### config.mk
export PLATFORM = asap7
export DESIGN_NAME = mem_arbiter_flat
export DESIGN_NICKNAME = d
export VERILOG_FILES = /design/src/rtl/mem_arbiter_if.sv /design/src/rtl/mem_arbiter.sv /design/src/flat_wrapper.sv
export SDC_FILE = /design/constraint.sdc
export NUM_CORES = 1
export LEC_CHECK = 0
export ABC_CLOCK_PERIOD_IN_PS = 640
export CORE_MARGIN = 1
export CORE_UTILIZATION = 50
export CORNER = TC
export CTS_BUF_LIST = BUFx16f_ASAP7_75t_R
export DETAILED_ROUTE_END_ITERATION = 8
export DONT_BUFFER_PORTS = 1
export HOLD_SLACK_MARGIN = 10.0
export PLACE_DENSITY_LB_ADDON = 0.05
export SETUP_SLACK_MARGIN = 50.0
export SLEW_MARGIN = 5
export SYNTH_ARGS = -nofsm -noshare
export SYNTH_HDL_FRONTEND = slang
export SYNTH_SLANG_ARGS = --single-unit
### constraint.sdc
# times in ps, capacitances in fF
create_clock -name clk -period 640 [get_ports clk]
set_input_delay 64 -clock clk [delete_from_list [all_inputs] [get_ports clk]]
set_output_delay 64 -clock clk [all_outputs]
set_load 2 [all_outputs]
### src/rtl/mem_arbiter_if.sv
// mem_arbiter_if: requester-side and memory-side signals of the CHIP-8 memory arbiter.
// Latency: n/a (wiring only). Backpressure: requesters hold req until ack; memory paces reads via mem_read_ack.
// Ports: req/we/addrN/wdataN in, ack/rdata/busy/grant_id out; mem_read*/mem_write* to memory, mem_read_data/ack back.
`timescale 1ns/1ps
interface mem_arbiter_if #(
  parameter int ADDR_WIDTH = 12,
  parameter int DATA_WIDTH = 8
);
  logic [2:0]            req;
  logic [2:0]            we;
  logic [ADDR_WIDTH-1:0] addr0;
  logic [ADDR_WIDTH-1:0] addr1;
  logic [ADDR_WIDTH-1:0] addr2;
  logic [DATA_WIDTH-1:0] wdata0;
  logic [DATA_WIDTH-1:0] wdata1;
  logic [DATA_WIDTH-1:0] wdata2;
  logic [2:0]            ack;
  logic [DATA_WIDTH-1:0] rdata;
  logic                  busy;
  logic [1:0]            grant_id;
  logic                  mem_read;
  logic [ADDR_WIDTH-1:0] mem_read_addr;
  logic [DATA_WIDTH-1:0] mem_read_data;
  logic                  mem_read_ack;
  logic                  mem_write;
  logic [ADDR_WIDTH-1:0] mem_write_addr;
  logic [DATA_WIDTH-1:0] mem_write_data;

  // Requesters plus memory: drive requests and memory responses.
  modport master (
    output req, we, addr0, addr1, addr2, wdata0, wdata1, wdata2,
    output mem_read_data, mem_read_ack,
    input  ack, rdata, busy, grant_id,
    input  mem_read, mem_read_addr, mem_write, mem_write_addr, mem_write_data
  );

  // Arbiter side.
  modport slave (
    input  req, we, addr0, addr1, addr2, wdata0, wdata1, wdata2,
    input  mem_read_data, mem_read_ack,
    output ack, rdata, busy, grant_id,
    output mem_read, mem_read_addr, mem_write, mem_write_addr, mem_write_data
  );
endinterface

### src/rtl/mem_arbiter.sv
// mem_arbiter: round-robin share of one CHIP-8 memory (read port + write port) among CPU, display, loader.
// Latency: write ack 2 cycles after IDLE sample, read ack 3 cycles plus memory stall; one transaction in flight.
// Backpressure: requesters hold req until their one-cycle ack; reads wait indefinitely for mem_read_ack.
// Ports: clk, reset (sync, active-high), bus (mem_arbiter_if.slave) carrying requester and memory signals.
`timescale 1ns/1ps
module mem_arbiter #(
  parameter int ADDR_WIDTH = 12,
  parameter int DATA_WIDTH = 8
) (
  input logic         clk,
  input logic         reset,
  mem_arbiter_if.slave bus
);

  typedef enum logic [1:0] {IDLE, ISSUE, WAIT, DONE} state_t;

  state_t                r_state;
  logic [1:0]            r_grant_id;
  logic                  r_we;
  logic [2:0]            r_ack;
  logic [DATA_WIDTH-1:0] r_rdata;
  logic                  r_busy;
  logic                  r_mem_read;
  logic [ADDR_WIDTH-1:0] r_mem_read_addr;
  logic                  r_mem_write;
  logic [ADDR_WIDTH-1:0] r_mem_write_addr;
  logic [DATA_WIDTH-1:0] r_mem_write_data;

  logic                  w_any;
  logic [1:0]            w_winner;
  logic                  w_we;
  logic [ADDR_WIDTH-1:0] w_addr;
  logic [DATA_WIDTH-1:0] w_wdata;

  // Round-robin pick: search begins one past the last grant, wrapping at 3.
  always_comb begin
    w_any    = |bus.req;
    w_winner = r_grant_id;
    case (r_grant_id)
      2'd0: begin
        if      (bus.req[1]) w_winner = 2'd1;
        else if (bus.req[2]) w_winner = 2'd2;
        else if (bus.req[0]) w_winner = 2'd0;
      end
      2'd1: begin
        if      (bus.req[2]) w_winner = 2'd2;
        else if (bus.req[0]) w_winner = 2'd0;
        else if (bus.req[1]) w_winner = 2'd1;
      end
      default: begin
        if      (bus.req[0]) w_winner = 2'd0;
        else if (bus.req[1]) w_winner = 2'd1;
        else if (bus.req[2]) w_winner = 2'd2;
      end
    endcase
  end

  always_comb begin
    w_we    = bus.we[2];
    w_addr  = bus.addr2;
    w_wdata = bus.wdata2;
    case (w_winner)
      2'd0: begin
        w_we    = bus.we[0];
        w_addr  = bus.addr0;
        w_wdata = bus.wdata0;
      end
      2'd1: begin
        w_we    = bus.we[1];
        w_addr  = bus.addr1;
        w_wdata = bus.wdata1;
      end
      default: begin
        w_we    = bus.we[2];
        w_addr  = bus.addr2;
        w_wdata = bus.wdata2;
      end
    endcase
  end

  always_ff @(posedge clk) begin
    if (reset) begin
      r_state          <= IDLE;
      r_grant_id       <= 2'd2;
      r_we             <= 1'b0;
      r_ack            <= '0;
      r_rdata          <= '0;
      r_busy           <= 1'b0;
      r_mem_read       <= 1'b0;
      r_mem_read_addr  <= '0;
      r_mem_write      <= 1'b0;
      r_mem_write_addr <= '0;
      r_mem_write_data <= '0;
    end else begin
      // Strobes and ack are single-cycle pulses by default.
      r_ack       <= '0;
      r_mem_read  <= 1'b0;
      r_mem_write <= 1'b0;
      case (r_state)
        IDLE: begin
          if (w_any) begin
            // Strobe is loaded here so it is visible exactly during ISSUE.
            r_grant_id <= w_winner;
            r_we       <= w_we;
            if (w_we) begin
              r_mem_write      <= 1'b1;
              r_mem_write_addr <= w_addr;
              r_mem_write_data <= w_wdata;
            end else begin
              r_mem_read      <= 1'b1;
              r_mem_read_addr <= w_addr;
            end
            r_busy  <= 1'b1;
            r_state <= ISSUE;
          end
        end
        ISSUE: begin
          if (r_we) begin
            r_ack   <= 3'b001 << r_grant_id;
            r_state <= DONE;
          end else begin
            r_state <= WAIT;
          end
        end
        WAIT: begin
          if (bus.mem_read_ack) begin
            r_rdata <= bus.mem_read_data;
            r_ack   <= 3'b001 << r_grant_id;
            r_state <= DONE;
          end
        end
        // Requests are deliberately not sampled here, so a requester still
        // holding req right after its ack is not served twice.
        default: begin
          r_busy  <= 1'b0;
          r_state <= IDLE;
        end
      endcase
    end
  end

  assign bus.ack            = r_ack;
  assign bus.rdata          = r_rdata;
  assign bus.busy           = r_busy;
  assign bus.grant_id       = r_grant_id;
  assign bus.mem_read       = r_mem_read;
  assign bus.mem_read_addr  = r_mem_read_addr;
  assign bus.mem_write      = r_mem_write;
  assign bus.mem_write_addr = r_mem_write_addr;
  assign bus.mem_write_data = r_mem_write_data;

endmodule
### src/flat_wrapper.sv
// flat-port wrapper written by rule: the top's interface ports become plain ports
module mem_arbiter_flat 
#(
  parameter int ADDR_WIDTH = 12,
  parameter int DATA_WIDTH = 8
)
  (clk, reset, bus_req, bus_we, bus_addr0, bus_addr1, bus_addr2, bus_wdata0, bus_wdata1, bus_wdata2, bus_mem_read_data, bus_mem_read_ack, bus_ack, bus_rdata, bus_busy, bus_grant_id, bus_mem_read, bus_mem_read_addr, bus_mem_write, bus_mem_write_addr, bus_mem_write_data);
  mem_arbiter_if #(.ADDR_WIDTH(ADDR_WIDTH), .DATA_WIDTH(DATA_WIDTH)) bus_i ();
  input logic clk;
  input logic reset;
  input wire logic [$bits(bus_i.req)-1:0] bus_req;
  input wire logic [$bits(bus_i.we)-1:0] bus_we;
  input wire logic [$bits(bus_i.addr0)-1:0] bus_addr0;
  input wire logic [$bits(bus_i.addr1)-1:0] bus_addr1;
  input wire logic [$bits(bus_i.addr2)-1:0] bus_addr2;
  input wire logic [$bits(bus_i.wdata0)-1:0] bus_wdata0;
  input wire logic [$bits(bus_i.wdata1)-1:0] bus_wdata1;
  input wire logic [$bits(bus_i.wdata2)-1:0] bus_wdata2;
  input wire logic [$bits(bus_i.mem_read_data)-1:0] bus_mem_read_data;
  input wire logic [$bits(bus_i.mem_read_ack)-1:0] bus_mem_read_ack;
  output wire logic [$bits(bus_i.ack)-1:0] bus_ack;
  output wire logic [$bits(bus_i.rdata)-1:0] bus_rdata;
  output wire logic [$bits(bus_i.busy)-1:0] bus_busy;
  output wire logic [$bits(bus_i.grant_id)-1:0] bus_grant_id;
  output wire logic [$bits(bus_i.mem_read)-1:0] bus_mem_read;
  output wire logic [$bits(bus_i.mem_read_addr)-1:0] bus_mem_read_addr;
  output wire logic [$bits(bus_i.mem_write)-1:0] bus_mem_write;
  output wire logic [$bits(bus_i.mem_write_addr)-1:0] bus_mem_write_addr;
  output wire logic [$bits(bus_i.mem_write_data)-1:0] bus_mem_write_data;
  assign bus_i.req = bus_req;
  assign bus_i.we = bus_we;
  assign bus_i.addr0 = bus_addr0;
  assign bus_i.addr1 = bus_addr1;
  assign bus_i.addr2 = bus_addr2;
  assign bus_i.wdata0 = bus_wdata0;
  assign bus_i.wdata1 = bus_wdata1;
  assign bus_i.wdata2 = bus_wdata2;
  assign bus_i.mem_read_data = bus_mem_read_data;
  assign bus_i.mem_read_ack = bus_mem_read_ack;
  assign bus_ack = bus_i.ack;
  assign bus_rdata = bus_i.rdata;
  assign bus_busy = bus_i.busy;
  assign bus_grant_id = bus_i.grant_id;
  assign bus_mem_read = bus_i.mem_read;
  assign bus_mem_read_addr = bus_i.mem_read_addr;
  assign bus_mem_write = bus_i.mem_write;
  assign bus_mem_write_addr = bus_i.mem_write_addr;
  assign bus_mem_write_data = bus_i.mem_write_data;
  mem_arbiter #(.ADDR_WIDTH(ADDR_WIDTH), .DATA_WIDTH(DATA_WIDTH)) u_core (.clk(clk), .reset(reset), .bus(bus_i));
endmodule
==> metrics.md, run 1 <==
| Metric | Value |
|---|---|
| Initial DRC count | 42 |
| Worst skew pair latency | 42 ps |
| Synth area leader | DFFHQNx1 |
| DIE AREA | 119 sq um |
| Cell count after synthesis | 334 |
| CTS Sinks | 51 |
| Core area | 76.5 sq um |
| GRT Util Overall | 8.76% |
| Crit. End Element | register |
| Multi-input logic area | 20.0 sq um |
| I/O pin cnt | 125 |
| Leakage Power | 35.0 nW |
| Diode count | 0 |
| Detailed Route WL | 855 um |
| Worst R2R Path Depth | 6 |
| Hold/Removal Path Class | in -> reg |
| Via count | 2,769 |
| Setup Skew | 3.76 ps |
| Pins Over Slew Limit | 0 |
| Maximum vdd drop | 2160 uV |
| Vias in the first global route | 2,585 |
| Die Wd | 10.9 um |
| 1st-pass router iterations | 3 |
| Grt total ovfl | 0 |
| Largest stage delay, worst path | 96 ps |
| Max Freq | 2270 MHz |
| Placed cell areas | 39.1 sq um |
| P&R area growth vs syn | 2.94% |
| Yosys Warn Count | 1 |
| # setup viols final | 0 |
| Clock Pin Slew Worst Setup and Hold Paths | 12 ps |
| DP HPWL | 623 um |
| I/O Buffers | 0 |
| Fin area | 40.9 sq um |
| Critical Path Slowest Stage Cell | OA21x2 |
| MaxCap Viol Count | 0 |
| Internal power | 0.000237 W |
| Crit path cell chain | NAND2x2 -> AO32x2 -> AO22x2 -> OA21x2 -> AND4x1 -> OA21x2 |
| Most used cell, CP | OA21x2 |
| Slew headroom | 27.7% |
| Comb pwr share | 33.5% |
| Fin crit period | 440 ps |
| Sw Share | 32.7% |
| Internal reg-to-reg setup slack | 200 ps |
| Leading cell type in the layout, fill and taps excluded | INVx1 |
| Worst hold stages | 1 |
| Sequential fraction of the synthesis area | 37.5% |
| Inserted Clock Buffers | 5 |
| Pin count of the biggest net entering global routing | 42 |
| Final setup TNS | 0 ps |
| Final ANT Viol Nets | 0 |
| Netlist area before placement | 39.7 sq um |
| Critical Path RT | 668 ps |
| Vias per cell | 7.27 |
| Sw power | 0.000115 W |
| Reg2reg end | u_core.bus.mem_write_data[7] |
| Register area | 14.9 sq um |
| Fraction of layout cells with a size suffix above 1 | 29.7% |
| Cts hold-fix bufs | 0 |
| Post-synth net total | 411 |
| Average wire per standard cell | 2.24 um |
| Final core utilization | 53.4% |
| Status | finished, final reports clean |
| DRT M2 WL | 346 um |
| Final Cycle Share | 68.7% |
| Most frequent cells in the layout | 53 x INVx1, 51 x DFFHQNx1, 43 x OR3x1 |
| Syn avg cell area | 0.119 sq um |
| Post-synth top area share | 37.5% |
| Main synth FF type | DFFHQNx1 |
| Hold worst-path end | u_core.r_state[0] |
| Top sig layer | M5 |
| RePlAce Congestion | 0.536 |
| Starting Density | 51.9% |
| Fillers | 435 |
| Setup Fix Bufs, Post-CTS | 0 |
| Hold Violations, Final | 0 |
| Power Density | 8630 nW/um^2 |
| CTS Root Cell | BUFx16f |
| Htree depth | 2 |
| RSZ-0062 raised after global routing | false |
| R2R Path Start | u_core.bus.grant_id[0] |
| DRC | 0 |
| Hold path startpoint | reset |
| First-pass GRT wire length | 1330 um |
| Clk buf depth | 2 |
| Sequential power share | 40.5% |
| M4 WL post-DR | 124 um |
| CP max FO | 41 |
| Row cnt | 32 |
| Worst-margin pin slew | 231 ps |
| Nets@finish | 393 |
| Worst Path Arrival | 468 ps |
| Synth area leaders | DFFHQNx1 37%, OR3x1 9.5%, OA21x2 6.7% |
| Wire length on M3 | 307 um |
| Async SR Flop Fraction | 0% |
| CTS tree | built |
| Clock network power share | 26.0% |
| Startpoint Class | register |
| Vert. Die Dim | 10.9 um |
| Resized Gates After CTS | 0 |
| Worst Setup Path Type | reg -> reg |
| Cell variety after synth | 27 |
| Yosys reg bits | 51 |
final cells by class:
type / instances / share of cell area, %
multi-input combinational: 204 / 48.8
sequential: 51 / 36.4
inverter: 54 / 5.82
tap: 64 / 4.57
clock buffer: 5 / 3.92
clock inverter: 3 / 0.464
through the flow:
step	worst slack, ps	cells	total power, W	hold slack, ps
floorplan	359	334	0.000266	58.7
global placement	204	373	0.000264	59.1
detailed placement	198	373	0.000264	59.3
CTS	202	381	0.000355	14.5
global route	188	381	0.000364	12.6
finish	200	381	0.000353	14.8
synth_stat cells, types with 9 or more instances:
| cell | n |
|---|---|
| NAND2x1 | 12 |
| AND2x2 | 14 |
| AO32x2 | 10 |
| OA211x2 | 9 |
| OA21x2 | 26 |
| NOR2x1 | 23 |
| DFFHQNx1 | 51 |
| OR3x1 | 43 |
| INVx1 | 53 |
| BUFx2 | 15 |
| AND4x1 | 20 |
| OR2x2 | 21 |
state kept, by name, summed over array words and instances, names as in the netlist:
register / count
u_core.bus.mem_write_data: 8
u_core.bus.mem_read: 1
u_core.bus.grant_id: 2
u_core.r_state: 2
u_core.bus.rdata: 8
u_core.bus.busy: 1
u_core.bus.mem_read_addr: 12
u_core.bus.mem_write_addr: 12
u_core.bus.ack: 3
u_core.bus.mem_write: 1
u_core.r_we: 1
how the worst max path moves through the flow:
stage,slack (ps),cells past startpoint,startpoint,to
2_1_floorplan,359,8,bus_req[2],u_core.bus.mem_write_data[0]
3_3_place_gp,204,6,u_core.bus.grant_id[0],u_core.bus.mem_write_addr[6]
3_5_place_dp,198,6,u_core.bus.grant_id[0],u_core.bus.mem_write_addr[6]
4_1_cts,202,6,u_core.bus.grant_id[0],u_core.bus.mem_write_addr[6]
5_1_grt,188,6,u_core.bus.grant_id[1],u_core.bus.mem_write_data[1]
6_report,200,6,u_core.bus.grant_id[0],u_core.bus.mem_write_data[7]
worst max-delay path: cells and delay by family (launching register included):
family          cells  cell delay [ps]
compound gates      4              245
flops               1               82
simple gates        2               85
logic make-up (layout without fill, tap and decap cells):
kind of cell,count (synthesis),after routing,share of synthesized area (%)
buffers and inverters,79,62,12.3
AOI/OAI and AO/OA,60,60,17.0
xor gates and xnor gates,1,1,0.404
DFF,51,51,37.5
and+or+nand+nor,143,143,32.8
metal layers:
| metal | vias up | track usage (%) |
|---|---|---|
| M7 | - | 0 |
| M6 | 0 | 0 |
| M5 | 0 | 4.90 |
| M4 | 68 | 4.98 |
| M3 | 247 | 13.2 |
| M2 | 1378 | 20.8 |
| M1 | 1076 | - |
power groups by stage:
| stage | combinational, W | sequential, W | clock, W |
|---|---|---|---|
| CTS | 0.000119 | 0.000143 | 0.0000927 |
| finish | 0.000118 | 0.000143 | 0.0000919 |
| global placement | 0.000118 | 0.000145 | 0 |
| detailed placement | 0.000119 | 0.000145 | 0 |
| global route | 0.000125 | 0.000144 | 0.0000954 |
| floorplan | 0.000124 | 0.000141 | 0 |
Power figures use the tool's default switching activity.
==> run 2, diff against run 1 <==
--- a/config.mk
+++ b/config.mk
@@ -5,7 +5,8 @@
 export SDC_FILE = /design/constraint.sdc
 export NUM_CORES = 1
 export LEC_CHECK = 0
-export ABC_CLOCK_PERIOD_IN_PS = 640
+export ABC_AREA = 1
+export ABC_CLOCK_PERIOD_IN_PS = 400
 export CORE_MARGIN = 1
 export CORE_UTILIZATION = 50
 export CORNER = TC
==> constraint.sdc (replaced) <==
# times in ps, capacitances in fF
create_clock -name clk -period 400 [get_ports clk]
set_input_delay 40 -clock clk [delete_from_list [all_inputs] [get_ports clk]]
set_output_delay 40 -clock clk [all_outputs]
set_load 2 [all_outputs]
==> run 2 against run 1 <==
Against the previous run: wire length down 5.7%; sequential share of layout area down 2.3 points; register-to-register slack worse by 130 ps; worst hold slack worse by 4.7 ps; fmax up 33%; non-clock buffer count up 10; clock skew down 0.67 ps; global-route usage down 0.54 points; sequential power up 45%; synthesized area up 1.6%; final area up 6.9%; via count down 3.1%.
==> metrics.md, run 2 <==
| Metric | Value |
|---|---|
| RSZ-0062 raised after global routing | false (unchanged) |
| DRC | 0 (unchanged) |
| Commonest cells post-synth | 86 x INVx1, 58 x OAI21x1, 51 x DFFHQNx1, 48 x NOR2x1, 29 x NAND2x1 (was 53 x INVx1, 51 x DFFHQNx1, 43 x OR3x1, 26 x OA21x2, 23 x NOR2x1) |
| Placed Instances | 404 (was 373) |
| Diode count | 0 (unchanged) |
| Die Wd | 11.0 um (was 10.9 um) |
| Fraction of layout cells with a size suffix above 1 | 10.3% (was 29.7%) |
| Leading cell type in the layout, fill and taps excluded | INVx1 (unchanged) |
| Max Freq | 3020 MHz (was 2270 MHz) |
| Synth area leaders | DFFHQNx1 37%, OAI21x1 17%, NOR2x1 10% (was DFFHQNx1 37%, OR3x1 9.5%, OA21x2 6.7%) |
| Power Density | 12,000 nW/um^2 (was 8630 nW/um^2) |
| Row cnt | 32 (unchanged) |
| Setup Skew | 3.09 ps (was 3.76 ps) |
| Fin crit period | 331 ps (was 440 ps) |
| Final core utilization | 56.7% (was 53.4%) |
| Hold worst-path end | u_core.bus.mem_write (was u_core.r_state[0]) |
| Final ANT Viol Nets | 0 (unchanged) |
| Worst hold stages | 2 (was 1) |
| Via count | 2,683 (was 2,769) |
| Pins Over Slew Limit | 0 (unchanged) |
| Vias per cell | 6.51 (was 7.27) |
| Post-synth top area share | 36.9% (was 37.5%) |
| Status | finished, final reports clean (unchanged) |
| Yosys Warn Count | 1 (unchanged) |
| P&R area growth vs syn | 8.32% (was 2.94%) |
| CP max FO | 7 (was 41) |
| Async SR Flop Fraction | 0% (unchanged) |
| Worst Setup Path Type | reg -> reg (unchanged) |
| Grt total ovfl | 0 (unchanged) |
| DRT M2 WL | 310 um (was 346 um) |
| Worst Path Arrival | 359 ps (was 468 ps) |
| Hold/Removal Path Class | in -> reg (unchanged) |
| DIE AREA | 121 sq um (was 119 sq um) |
| Final setup TNS | 0 ps (unchanged) |
| Inserted Clock Buffers | 5 (unchanged) |
| Crit. End Element | register (unchanged) |
| Yosys reg bits | 51 (unchanged) |
| Hold Violations, Final | 0 (unchanged) |
| Syn avg cell area | 0.116 sq um (was 0.119 sq um) |
| Reg2reg end | u_core.bus.mem_write_addr[8] (was u_core.bus.mem_write_data[7]) |
| Detailed Route WL | 806 um (was 855 um) |
| CTS Sinks | 51 (unchanged) |
| Cell variety after synth | 19 (was 27) |
| Worst R2R Path Depth | 10 (was 6) |
| Clock Pin Slew Worst Setup and Hold Paths | 12 ps (about the same) |
| GRT Util Overall | 8.22% (was 8.76%) |
| Largest family of logic cells by synthesized area | compound AO/OA/AOI/OAI gates (was simple AND/OR/NAND/NOR gates) |
| Crit path cell chain | INVx3 -> NOR2x1 -> NAND2x1 -> OAI21x1 -> NAND2x1 -> OAI21x1 -> OAI21x1 -> BUFx3 -> NOR2x1 -> NOR2x1 (was NAND2x2 -> AO32x2 -> AO22x2 -> OA21x2 -> AND4x1 -> OA21x2) |
| Initial DRC count | 37 (was 42) |
| CTS Root Cell | BUFx16f (unchanged) |
| Clk buf depth | 2 (unchanged) |
| Cell count after synthesis | 347 (was 334) |
| Slew headroom | 53.5% (was 27.7%) |
| Sequential fraction of the synthesis area | 36.9% (was 37.5%) |
| Post-synth net total | 424 (was 411) |
| Startpoint Class | register (unchanged) |
| Htree depth | 2 (unchanged) |
| I/O Buffers | 0 (unchanged) |
| Nets@finish | 425 (was 393) |
| Synth area leader | DFFHQNx1 (unchanged) |
| Pin count of the biggest net entering global routing | 25 (was 42) |
| Vert. Die Dim | 11.0 um (was 10.9 um) |
| Wire length on M3 | 332 um (was 307 um) |
| MaxCap Viol Count | 0 (unchanged) |
| Worst skew pair latency | 41 ps (was 42 ps) |
| CTS tree | built (unchanged) |
| 1st-pass router iterations | 3 (unchanged) |
| DP HPWL | 636 um (was 623 um) |
| Count leader, synth | INVx1 (unchanged) |
| Maximum vdd drop | 3620 uV (was 2160 uV) |
| Core area | 77.0 sq um (was 76.5 sq um) |
| Hold path startpoint | reset (unchanged) |
| Main synth FF type | DFFHQNx1 (unchanged) |
| # setup viols final | 0 (unchanged) |
| Post-synthesis adder-cell area fraction | 0% (unchanged) |
| Worst-margin pin slew | 149 ps (was 231 ps) |
| Cell Count, Final, Fillers Out | 412 (was 381) |
| Starting Density | 52.4% (was 51.9%) |
| Largest stage delay, worst path | 66 ps (was 96 ps) |
| First-pass GRT wire length | 1270 um (was 1330 um) |
| Leakage Power | 34.9 nW (was 35.0 nW) |
| I/O pin cnt | 125 (unchanged) |
| Critical Path Slowest Stage Cell | DFFHQNx1 (was OA21x2) |
| Internal reg-to-reg setup slack | 69 ps (was 200 ps) |
| Average wire per standard cell | 1.96 um (was 2.24 um) |
| Critical path's top delay family | simple AND/OR/NAND/NOR gates (was compound AO/OA/AOI/OAI gates) |
| R2R Path Start | u_core.bus.grant_id[1] (was u_core.bus.grant_id[0]) |
| Setup Fix Bufs, Post-CTS | 0 (unchanged) |
| Final Cycle Share | 82.8% (was 68.7%) |
| Critical Path RT | 428 ps (was 668 ps) |
| Worst path bufs/invs | 2 (was 0) |
| Worst Hold Slack | 10.1 ps (was 14.8 ps) |
| Post-synthesis compound-gate area fraction | 29.9% (was 17.0%) |
| XOR/XNOR Fraction of Synth Area | 0.398% (was 0.404%) |
| Vias in the first global route | 2,656 (was 2,585) |
| M4 WL post-DR | 106 um (was 124 um) |
| Netlist area before placement | 40.3 sq um (was 39.7 sq um) |
| Most frequent cells in the layout | 86 x INVx1, 58 x OAI21x1, 51 x DFFHQNx1 (was 53 x INVx1, 51 x DFFHQNx1, 43 x OR3x1) |
| Simple-gate portion of the synthesized area | 20.2% (was 32.8%) |
| RePlAce Congestion | 0.548 (was 0.536) |
[run 2: cell types whose count changed in the layout (fill, tap and decap cells not counted), moves of 17 or more]
cell,before,now
OAI21x1,1,58
AND4x1,20,1
NOR2x1,23,48
INVx1,53,86
AOI22x1,0,20
OR2x2,21,0
NAND2x1,12,29
OA21x2,26,4
OR3x1,43,3
[run 2: logic make-up after synthesis]
kind of cell,Yosys count
AOI/OAI and AO/OA,100
xor gates and xnor gates,1
buffers and inverters,103
DFF,51
and+or+nand+nor,92
[run 2: timing repair]
| item | 4_1_cts | 5_1_grt |
|---|---|---|
| endpoints found under the setup margin | 0 | 7 |
| gates resized for setup | 0 | 2 |
| hold buffers | 1 | 0 |
| hold endpoints to repair | 1 | 0 |
[run 2: report_power, final]
group	total (W)	switching [W]	internal, W
clock network	0.000143	0.0000556	0.0000879
logic	0.000175	0.000119	0.0000552
registers	0.000207	0.0000124	0.000194
total	0.000525	0.000187	0.000337
[run 2: metal layers]
metal	GRT usage [%]	vias up	share of wire (%)
M6	0	0	0
M3	14.7	187	41
M2	17.2	1355	38
M4	5.15	62	13
M7	0	-	0
M1	-	1079	-
M5	3.57	0	7.1
[run 2: final cells by class]
cell class,count,area [sq um]
fillers,439,33.3
multi-input cells,193,20.4
flip-flops and latches,51,14.9
inverters,87,3.85
well taps,64,1.87
clock buffers,5,1.60
repair buffers,10,1.01
clock inverters,2,0.117
[run 2: how the worst max path moves through the flow]
stage                                   endpoint  cells after the start  slack [ps]              startpoint
floorplan                            u_core.r_we                     10         100  u_core.bus.grant_id[0]
global placement     u_core.bus.mem_read_addr[5]                     10          73  u_core.bus.grant_id[0]
detailed placement  u_core.bus.mem_write_addr[8]                     10          66  u_core.bus.grant_id[1]
CTS                  u_core.bus.mem_read_addr[4]                     10          63  u_core.bus.grant_id[0]
global route        u_core.bus.mem_write_addr[8]                     10          51  u_core.bus.grant_id[1]
finish              u_core.bus.mem_write_addr[8]                     10          69  u_core.bus.grant_id[1]
[run 2: per-stage QoR]
| stage | total power (W) | cell area, sq um | setup WS (ps) |
|---|---|---|---|
| after global routing | 0.000543 | 43.7 | 50.8 |
| after CTS | 0.000529 | 43.7 | 62.6 |
| after global placement | 0.000386 | 41.9 | 72.8 |
| after detailed placement | 0.000387 | 41.9 | 65.6 |
| final | 0.000525 | 43.7 | 68.6 |
| after floorplan | 0.000369 | 40.3 | 100 |
==> run 3, diff against run 2 <==
--- a/config.mk
+++ b/config.mk
@@ -5,8 +5,8 @@
 export SDC_FILE = /design/constraint.sdc
 export NUM_CORES = 1
 export LEC_CHECK = 0
-export ABC_AREA = 1
-export ABC_CLOCK_PERIOD_IN_PS = 400
+export ABC_AREA = 0
+export ABC_CLOCK_PERIOD_IN_PS = 267
 export CORE_MARGIN = 1
 export CORE_UTILIZATION = 50
 export CORNER = TC
==> constraint.sdc (replaced) <==
# times in ps, capacitances in fF
create_clock -name clk -period 267 [get_ports clk]
set_input_delay 26.7 -clock clk [delete_from_list [all_inputs] [get_ports clk]]
set_output_delay 26.7 -clock clk [all_outputs]
set_load 2 [all_outputs]
==> run 3 against run 2 <==
Against the previous run: the run now ends with negative setup slack unresolved; critical path type unchanged; final area is 4.5% higher; clock skew shrank 0.11 ps; largest cell class unchanged; cell count increased by 3.6%; non-clock buffer count increased by 36; first-iteration DRC count up 46%; register-to-register slack lost 78 ps; critical path depth is 2 lower; sequential share of layout area decreased by 1.5 points; wire length increased by 10%.
==> metrics.md, run 3 (same netlist as run 1, synthesis figures left out) <==
| Metric | Value |
|---|---|
| CTS Sinks | 51 (unchanged) |
| Initial DRC count | 54 (was 37) |
| Diode count | 0 (unchanged) |
| Final Cycle Share | 103% (was 82.8%) |
| DRC | 0 (unchanged) |
| Multi-input logic area | 20.3 sq um (was 20.4 sq um) |
| Htree depth | 2 (unchanged) |
| P&R area growth vs syn | 15.0% (was 8.32%) |
| Fillers | 443 (was 439) |
| Setup Skew | 2.98 ps (was 3.09 ps) |
| Worst-margin pin slew | 58.2 ps (was 149 ps) |
| Average wire per standard cell | 2.08 um (was 1.96 um) |
| DIE AREA | 119 sq um (was 121 sq um) |
| Critical Path Slowest Stage Cell | DFFHQNx1 (unchanged) |
| Fin area | 45.7 sq um (was 43.7 sq um) |
| Fin crit period | 276 ps (was 331 ps) |
| Most frequent cells in the layout | 54 x INVx1, 51 x DFFHQNx1, 42 x OR3x1 (was 86 x INVx1, 58 x OAI21x1, 51 x DFFHQNx1) |
| Internal reg-to-reg setup slack | -9 ps (was 69 ps) |
| Hold Violations, Final | 0 (unchanged) |
| Slew headroom | 81.8% (was 53.5%) |
| Max Freq | 3620 MHz (was 3020 MHz) |
| Crit path cell chain | BUFx3 -> OR3x1 -> AOI21x1 -> OA21x2 -> OA21x2 -> BUFx6f -> AND4x1 -> OA21x2 (was INVx3 -> NOR2x1 -> NAND2x1 -> OAI21x1 -> NAND2x1 -> OAI21x1 -> OAI21x1 -> BUFx3 -> NOR2x1 -> NOR2x1) |
| Worst Path Arrival | 304 ps (was 359 ps) |
| 1st-pass router iterations | 4 (was 3) |
| Crit. End Element | register (unchanged) |
| Hold/Removal Path Class | in -> reg (unchanged) |
| Critical Path RT | 295 ps (was 428 ps) |
| Clk buf depth | 2 (unchanged) |
| Die Wd | 10.9 um (was 11.0 um) |
| CTS Root Cell | BUFx16f (unchanged) |
| Leading cell type in the layout, fill and taps excluded | INVx1 (unchanged) |
| Most used cell, CP | OA21x2 |
| Pins Over Slew Limit | 0 (unchanged) |
| RePlAce Congestion | 0.537 (was 0.548) |
| Via count | 2,954 (was 2,683) |
| # setup viols final | 31 (was 0) |
| I/O Buffers | 0 (unchanged) |
| Vias per cell | 6.92 (was 6.51) |
| Row cnt | 32 (unchanged) |
| Worst Setup Path Type | reg -> reg (unchanged) |
| Power Density | 20,000 nW/um^2 (was 12,000 nW/um^2) |
| Startpoint Class | register (unchanged) |
| Starting Density | 51.9% (was 52.4%) |
| Fraction of layout cells with a size suffix above 1 | 38.8% (was 10.3%) |
| Fin worst setup slack | -9.27 ps (was 68.6 ps) |
| MaxCap Viol Count | 0 (unchanged) |
| Largest stage delay, worst path | 52 ps (was 66 ps) |
| Status | complete, but fails checks (was finished, final reports clean) |
| Vias in the first global route | 2,857 (was 2,656) |
| Nets@finish | 440 (was 425) |
| GRT Util Overall | 9.00% (was 8.22%) |
| I/O pin cnt | 125 (unchanged) |
| Register area | 14.9 sq um (unchanged) |
| Clock Pin Slew Worst Setup and Hold Paths | 12 ps (about the same) |
| First-pass GRT wire length | 1370 um (was 1270 um) |
| Leakage Power | 42.2 nW (was 34.9 nW) |
| Final ANT Viol Nets | 0 (unchanged) |
| RSZ-0062 raised after global routing | true (was false) |
| Inserted Clock Buffers | 5 (unchanged) |
| DRT M2 WL | 336 um (was 310 um) |
| Worst path bufs/invs | 2 (unchanged) |
| CTS tree | built (unchanged) |
| Post-Place Worst Slack | -13.8 ps (was 65.6 ps) |
| Worst skew pair latency | 41 ps (about the same) |
| Grt total ovfl | 0 (unchanged) |
| Placed cell areas | 42.0 sq um (was 41.9 sq um) |
| Vert. Die Dim | 10.9 um (was 11.0 um) |
| CP max FO | 14 (was 7) |
| M4 WL post-DR | 117 um (was 106 um) |
| Pin count of the biggest net entering global routing | 41 (was 25) |
| Wire length on M3 | 351 um (was 332 um) |
| Core area | 76.5 sq um (was 77.0 sq um) |
| Maximum vdd drop | 5440 uV (was 3620 uV) |
| Failing checks | negative setup slack |
| Final Power | 0.000913 W (was 0.000525 W) |
| Critical path's top delay family | compound AO/OA/AOI/OAI gates (was simple AND/OR/NAND/NOR gates) |
| DP HPWL | 659 um (was 636 um) |
| Detailed Route WL | 887 um (was 806 um) |
## run 3: changes by cell type in the layout (fill, tap and decap cells not counted), sizes merged, moves of 10 or more
cell   before  now
NAND2      29   13
OR2         0   21
OAI21      58    1
AOI22      20    0
INV        89   56
AND2        4   14
AO32        0   14
OR3         3   43
AND4        1   20
BUF        15   51
NOR2       48   24
OA21        4   26
## run 3: final timing paths
path / startpoint / endpoint / depth (start not counted)
max: u_core.bus.grant_id[0] / u_core.bus.mem_write_data[1] / 8
min: reset / u_core.r_we / 3
max reg2reg: u_core.bus.grant_id[0] / u_core.bus.mem_write_data[1] / 8
min reg2reg: u_core.r_we / u_core.r_we / 2
## run 3: final cells by class
class                   instances  area share [%]
multi-input cells             205            44.4
flip-flops and latches         51            32.6
repair buffers                 46            9.93
inverters                      54            5.20
well taps                      64            4.09
clock buffers                   5            3.51
clock inverters                 2           0.255
## run 3: repair_timing
action                                 4_1_cts  5_1_grt
cloned                                       2        0
pin swaps                                    2        2
setup endpoints to repair                   44       45
gates resized for setup                      8        1
setup buffers                                6        2
hold buffers                                10        0
endpoints found under the hold margin       13        0
## run 3: metrics by stage
step           instances  hold WS, ps  util [%]  setup TNS, ps
2_1_floorplan        334         21.4         -          -74.6
3_3_place_gp         400         22.1      54.8           -249
3_5_place_dp         400         22.3      54.8           -347
4_1_cts              425         13.8      59.4           -128
5_1_grt              427         14.7      59.7           -453
6_report             427         14.0      59.7           -176
## run 3: metal layers
metal  part of all wire [%]  vias to the layer above  GRT usage (%)
M4                       13                       70           4.61
M1                        -                     1171              -
M6                        0                        0              0
M7                        0                        -              0
M5                      9.2                        0           5.52
M2                       38                     1493           19.6
M3                       40                      220           15.1
## run 3: power by group
| part | internal [W] | total [W] | switching [W] |
|---|---|---|---|
| clock network | 0.000132 | 0.000215 | 0.0000833 |
| registers | 0.000309 | 0.000332 | 0.0000234 |
| logic | 0.000181 | 0.000365 | 0.000184 |
## run 3: worst reg2reg max path: cells and delay by family (launching register included)
family                 cells  stage delay [ps]
flip-flops                 1               52
buffers and inverters      2               57
AND/OR/NAND/NOR            2               68
AO/OA/AOI/OAI              4               86
